==> src/rtl/paddle_step_encoder.sv <==
// paddle_step_encoder: queues left/right step requests and emits a 3-position switch code with a fixed dwell per position
module paddle_step_encoder #(
  parameter int DWELL = 4,
  parameter int MAXQ  = 7
) (
  input  logic       clk,
  input  logic       rst_n,
  input  logic       left_req,
  input  logic       right_req,
  output logic [2:0] pos,
  output logic       busy,
  output logic       step_pulse,
  output logic       step_dir,
  output logic       drop
);
  typedef enum logic {S_IDLE, S_DWELL} state_t;
  localparam logic signed [8:0] LIM    = 9'(MAXQ);
  localparam logic        [7:0] RELOAD = 8'(DWELL - 1);
  state_t             r_state;
  logic         [7:0] r_cnt;
  logic signed  [8:0] r_pend;
  logic               w_launch;
  logic               w_right;
  logic               w_ovf;
  logic signed  [8:0] w_base;
  logic signed  [8:0] w_req;
  logic signed  [8:0] w_sum;
  assign w_launch = (r_pend != '0) && ((r_state == S_IDLE) || (r_cnt == '0));
  assign w_right  = ~r_pend[8];
  // launch is decided on the registered count only; this cycle's request lands on top
  assign w_base   = !w_launch ? r_pend : w_right ? r_pend - 9'sd1 : r_pend + 9'sd1;
  assign w_req    = (right_req & ~left_req) ? 9'sd1 : (left_req & ~right_req) ? -9'sd1 : 9'sd0;
  assign w_sum    = w_base + w_req;
  assign w_ovf    = (w_sum > LIM) || (w_sum < -LIM);
  assign busy     = (r_state == S_DWELL) || (r_pend != '0);
  always_ff @(posedge clk or negedge rst_n) begin
    if (!rst_n) begin
      r_state    <= S_IDLE;
      r_cnt      <= '0;
      r_pend     <= '0;
      pos        <= '0;
      step_dir   <= 1'b0;
      step_pulse <= 1'b0;
      drop       <= 1'b0;
    end else begin
      r_pend     <= w_ovf ? w_base : w_sum;
      drop       <= w_ovf;
      step_pulse <= w_launch;
      if (w_launch) begin
        pos      <= w_right ? ((pos == 3'd2) ? 3'd0 : pos + 3'd1) : ((pos == 3'd0) ? 3'd2 : pos - 3'd1);
        step_dir <= w_right;
      end
      if (r_state == S_IDLE) begin
        if (w_launch) begin
          r_state <= S_DWELL;
          r_cnt   <= RELOAD;
        end
      end else if (r_cnt != '0) begin
        r_cnt <= r_cnt - 8'd1;
      end else if (w_launch) begin
        r_cnt <= RELOAD;
      end else begin
        r_state <= S_IDLE;
      end
    end
  end
endmodule

==> config.mk <==
export PLATFORM = asap7
export DESIGN_NAME = paddle_step_encoder
export DESIGN_NICKNAME = d
export VERILOG_FILES = /design/src/rtl/paddle_step_encoder.sv
export SDC_FILE = /design/constraint.sdc
export NUM_CORES = 1
export LEC_CHECK = 0
export ABC_AREA = 1
export BUFFER_PORTS_ARGS = -buffer_cell BUFx2_ASAP7_75t_R
export CAP_MARGIN = 10
export CORE_MARGIN = 1
export CORE_UTILIZATION = 64
export CORNER = TC
export CTS_BUF_LIST = BUFx4_ASAP7_75t_R BUFx8_ASAP7_75t_R
export DETAILED_ROUTE_END_ITERATION = 10
export PLACE_DENSITY = 0.82
export SLEW_MARGIN = 20
export SYNTH_ARGS = -nofsm -noshare
export SYNTH_HDL_FRONTEND = slang
export SYNTH_SLANG_ARGS = --single-unit
export TNS_END_PERCENT = 100
==> constraint.sdc <==
# times in ps, capacitances in fF
create_clock -name clk -period 650 [get_ports clk]
set_input_delay 97.5 -clock clk [delete_from_list [all_inputs] [get_ports clk]]
set_output_delay 97.5 -clock clk [all_outputs]
set_load 5 [all_outputs]
# Yosys cells after proc, flatten, opt, wreduce, memory -nomap -nowiden
# Index checks and enable logic that the tools add are counted.
# W data, S select, Z words.
# totals
ff_bits	24
output_inout_bits	7
elab_cells	44
# classes
addsub	6
magnitude_cmp	2
eq_ne	1
muxes	14
bitwise	6
n_reduce_logical	8
# ops
operator	n
$mux W9	5
$mux W8	3
$add A9 B2 Y9 const B	1
$add A9 B9 Y9	1
$gt A9 B4 Y1 const B	1
$lt A9 B4 Y1 const B	1
$mux W3	3
$reduce_bool A9 Y1	1
$sub A9 B2 Y9 const B	1
$logic_not A8 Y1	1
$reduce_bool A8 Y1	1
$sub A8 B1 Y8 const B	1
$not A1 Y1	4
$add A3 B1 Y3 const B	1
$eq A3 B2 Y1 const B	1
$logic_not A3 Y1	1
$logic_or A1 B1 Y1	3
$mux W1	3
$sub A3 B1 Y3 const B	1
$and A1 B1 Y1	2
$logic_and A1 B1 Y1	1

# Depth between registers and ports, before layout
# logic_depth
depth_word	8
mapped_depth	20
depth_no_buf	18

# Worst setup path after synthesis
# Ideal clock, no wire load.
# synth_path
path_kind	reg-to-reg
from	register r_pend[8]
to	register r_pend[1]
setup_time_ps	23.9
arrival_ps	483.1
required_ps	626.1
slack_ps	143.0
stages_incl_launch_ff	18
path_buffers	1
synth_period_minus_slack_ps	507.0
cell_sequence	DFFASRHQNx1 BUFx6f INVx3 FAx1 NAND3x1 NAND2x1 INVx1 FAx1 INVx1 AOI21x1 AOI21x1 XOR2x1 NOR2x1 NAND2x2 NOR2x2 NAND3x1 NAND3x1 NAND2x2
# synth_between
elab_chain_len	7
# synth_lines
element	line	rtl
start: declaration	21	logic signed [8:0] r_pend;
start signal: assignment	46	r_pend <= w_ovf ? w_base : w_sum;
$sub A9 B2 Y9 (tied with other cells)	31	assign w_base = !w_launch ? r_pend : w_right ? r_pend - 9'sd1 : r_pend + 9'sd1;
$mux W9 or $logic_and A1 B1 Y1 (tied branches)	31, 28	
$mux W9 (*)	31	
$add A9 B9 Y9	33	assign w_sum = w_base + w_req;
$gt A9 B4 Y1 or $lt A9 B4 Y1 (tied branches)	34	assign w_ovf = (w_sum > LIM) || (w_sum < -LIM);
$logic_or A1 B1 Y1	34	
$mux W9 (*)	46	
# Mark *: on every way between the ends. The rest lies on a longest branch, timed or not.
# A chain may end at the register's enable or synchronous reset.

# Worst setup path after layout
# layout_path
from	register r_cnt[2]
to	register r_pend[0]
# layout_between
elab_chain_len	8
# layout_lines
element	line	rtl
start: declaration	20	logic [7:0] r_cnt;
start signal: assignment	59	r_cnt <= r_cnt - 8'd1;
$logic_not A8 Y1 (*)	28	assign w_launch = (r_pend != '0) && ((r_state == S_IDLE) || (r_cnt == '0));
$logic_or A1 B1 Y1 (*)	28	
$logic_and A1 B1 Y1 (*)	28	
$mux W9 (*)	31	
$add A9 B9 Y9	33	
$gt A9 B4 Y1 or $lt A9 B4 Y1 (tied branches)	34	
$logic_or A1 B1 Y1	34	
$mux W9 (*)	46	
# Marks and branches as above.

==> results.md <==
- Status: complete, no violations
- Synth top area cells: DFFASRHQNx1, OAI21x1, NAND2x1
- Final wirelength: 775 microns
- Post-Syn Area: approximately 46 sq um
- Max-slew violations: 0
- Cell variety after synth: 34
- Mean Syn Cell Area: 0.125 sq um
- GRT overflow: 0
- Die area: 109 sq um
- Setup Buffers After CTS: 0
- M4 wire length: 57 microns
- Final setup margin: 91.6 ps
- Area leader, netlist: DFFASRHQNx1
- Worst setup endpoint: r_pend[0]
- Post-synth top cells: NAND2x1, INVx1, OAI21x1, NOR2x1, AOI21x1
- Detailed Place HPWL: 638 microns
- Total GRT Usage: 8.94%
- Final-report setup violation count: 0
- CTS Hold Buffers Added: 0
- Reg-to-reg endpoint: r_pend[0]
- Largest net degree at the start of global routing: 26
- Post-Syn Instances: 365
- Crit path cell chain: AND2x2 > NAND2x1 > OAI21x1 > NAND2x1 > AOI21x1 > NOR2x1 > AOI21x1 > INVx1 > OAI21x1 > NAND2x1 > NOR2x1 > NOR2x1 > XOR2x2 > NAND3x2 > NAND3x1 > NAND2x2
- Top FF cell, synth: DFFASRHQNx1
- Critical Path End Type: flip-flop
- Sequential-to-total area share from yosys stat: 20.0%
- Hold Crit Class: primary input to async pin
- Die height: 10.4 microns
- Layout Skew: 3.59 ps
- Cell with the most instances after synthesis: NAND2x1
- NumNets Final: 402
- Clock Sink Count: 24
- Antenna cells: 0
- CP Launch Type: flip-flop
- Post-synth ARST share: 100%
- Site Rows: 30
- Worst path max stage delay: 89 ps
- Initial Util: 67.1%
- Fillers: 356
- Worst-Margin Slew: between 100 and 150 ps
- Clock Pin Slew Worst Setup and Hold Paths: approximately 27 ps
- #FFs+latches synth: 24
- IO Pins: 11
- Worst skew pair latency: 54 ps
- Slew headroom: approximately three fifths
- Share of the clock period used by the worst path: 85.9%
- WL M3: around 400 microns
- CP max FO: 13
- DRT iter0 DRCs: 89
- Hold Slack: between 50 and 60 ps
- Total CTS buffers: 3
- Worst R2R Setup Slack: 92 ps
- CTS tree: built
- Core box area: 67.8 sq um
- Via Count: approximately 3100
- Drt drc: 0
- R2R Path Start: r_cnt[2]
- Leakage power: 0.0328 uW
- Origin of the worst setup path: r_cnt[2]
- # port buffers: 10
- CP required: 687 ps
- Non-Filler Instances: between 400 and 500
- Top-area cell type share of the netlist area: approximately a fifth
- Post-CTS resize count: 0
- Fmax: 1790 MHz
- Number of vias per cell: 6.71
- Routability cong.: 0.590
- Clock Tree Buf Depth: 2
- Final Hold Viols: 0
- Antenna Nets Post-Route: 0
- Share of layout cells above drive strength 1: 24.6%
- Global-route wire length before repair: 1.29 mm
- P&R area growth vs syn: 5.99%
- Dpl ws: between 90 and 100 ps
- M2 wire length: between 300 and 400 microns
- H-tree depth: 1
- Pwr Density: about 12000 nW/um^2
- MaxCap Viol Count: 0
- Drt wl/cell: between 1.5 and 2 microns
- Drt first pass iters: 4
- Synth warn: 1
- Setup_tns: 0 ps
- Max IR drop VDD: 2.64 mV
- CP max stage cell: NAND2x1
- Die Wd: 10.4 microns
- R2r worst-path depth: 16
- Root Buffer: BUFx4
- Post-layout min period: between 500 and 600 ps
- Crit path arrival time: 596 ps
- Unrepaired setup endpoints after global routing: false
- Placed cells: 451
- Number of global-route vias before repair: ~2800
- Critical path class: flip-flop to flip-flop
## critical path, delay by kind of cell, from the launching register on
family                    cells  cell delay, ps
and+or+nand+nor              10             286
AOI/OAI and AO/OA             4             120
xor gates and xnor gates      1              37
DFF                           1              72
buffers and inverters         1              16
## how the worst min path moves through the flow
stage | from | to | slack [ps]
2_1_floorplan | r_cnt[7] | r_cnt[7] | 55
3_3_place_gp | r_cnt[2] | r_cnt[2] | 58
3_5_place_dp | r_cnt[7] | r_cnt[7] | 58
4_1_cts | rst_n | pos[2] | 55
5_1_grt | rst_n | pos[0] | 55
6_report | rst_n | pos[0] | 53
## sequential cells by signal, indices dropped and copies added, names as in the netlist
| name | flops |
|---|---|
| r_pend | 9 |
| drop | 1 |
| step_pulse | 1 |
| step_dir | 1 |
| r_cnt | 8 |
| pos | 3 |
| r_state | 1 |
## where the power goes
| part | total [uW] | internal, uW | switching [uW] |
|---|---|---|---|
| Combinational | 456 | 172 | 284 |
| Sequential | 90.7 | 65.2 | 25.5 |
| Clock | 23.0 | 9.07 | 13.9 |
| Total | 570 | 246 | 324 |
## metal layers
metal	track usage, %	vias up	part of all wire, %
M6	0	0	0
M1	-	1207	-
M4	1.15	16	7.4
M3	18.6	137	52
M7	0	-	0
M2	21.8	1694	39
M5	1.46	0	1.7
## stage by stage
stage,cell area [sq um],utilization (%),total power (uW)
final,48.2,71.2,570
after global placement,47.9,70.6,540
after detailed placement,47.9,70.6,546
after floorplan,46.5,-,517
after global routing,48.2,71.2,592
after CTS,48.2,71.2,570
## cell type report
cell class / count / area (sq um) / share of cell area, %
Inverter: 47 / 2.16 / 4.47
Sequential cell: 24 / 9.10 / 18.9
Tie cell: 24 / 1.05 / 2.18
Clock inverter: 1 / 0.0729 / 0.151
Tap cell: 60 / 1.75 / 3.63
Clock buffer: 3 / 0.306 / 0.635
Multi-Input combinational cell: 283 / 32.8 / 68.0
Timing Repair Buffer: 13 / 0.991 / 2.06
## cells by family after synthesis
group	Yosys count	synth area share (%)
xor gates and xnor gates	25	8.87
AOI/OAI and AO/OA	101	24.5
adders and majority gates	2	0.897
DFF	24	20.0
buffers and inverters	57	7.82
and+or+nand+nor	155	37.8
other	1	0.0961
## cell usage in the layout, fill, tap and decap left out, drive strengths merged
cell       count
TIEHI         24
BUF           16
OAI21         41
AND3           4
DFFASRHQN     24
OA21           7
AOI211         1
AND4           2
OA211          1
AO21          21
AND2          21
OAI22          1
NOR3           3
XOR2          18
AOI21         27
AO32           2
XNOR2          7
NAND3         24
NOR2          41
NAND2         60
FA             2
INV           48
Note: power is estimated with default switching activity, not from simulation.
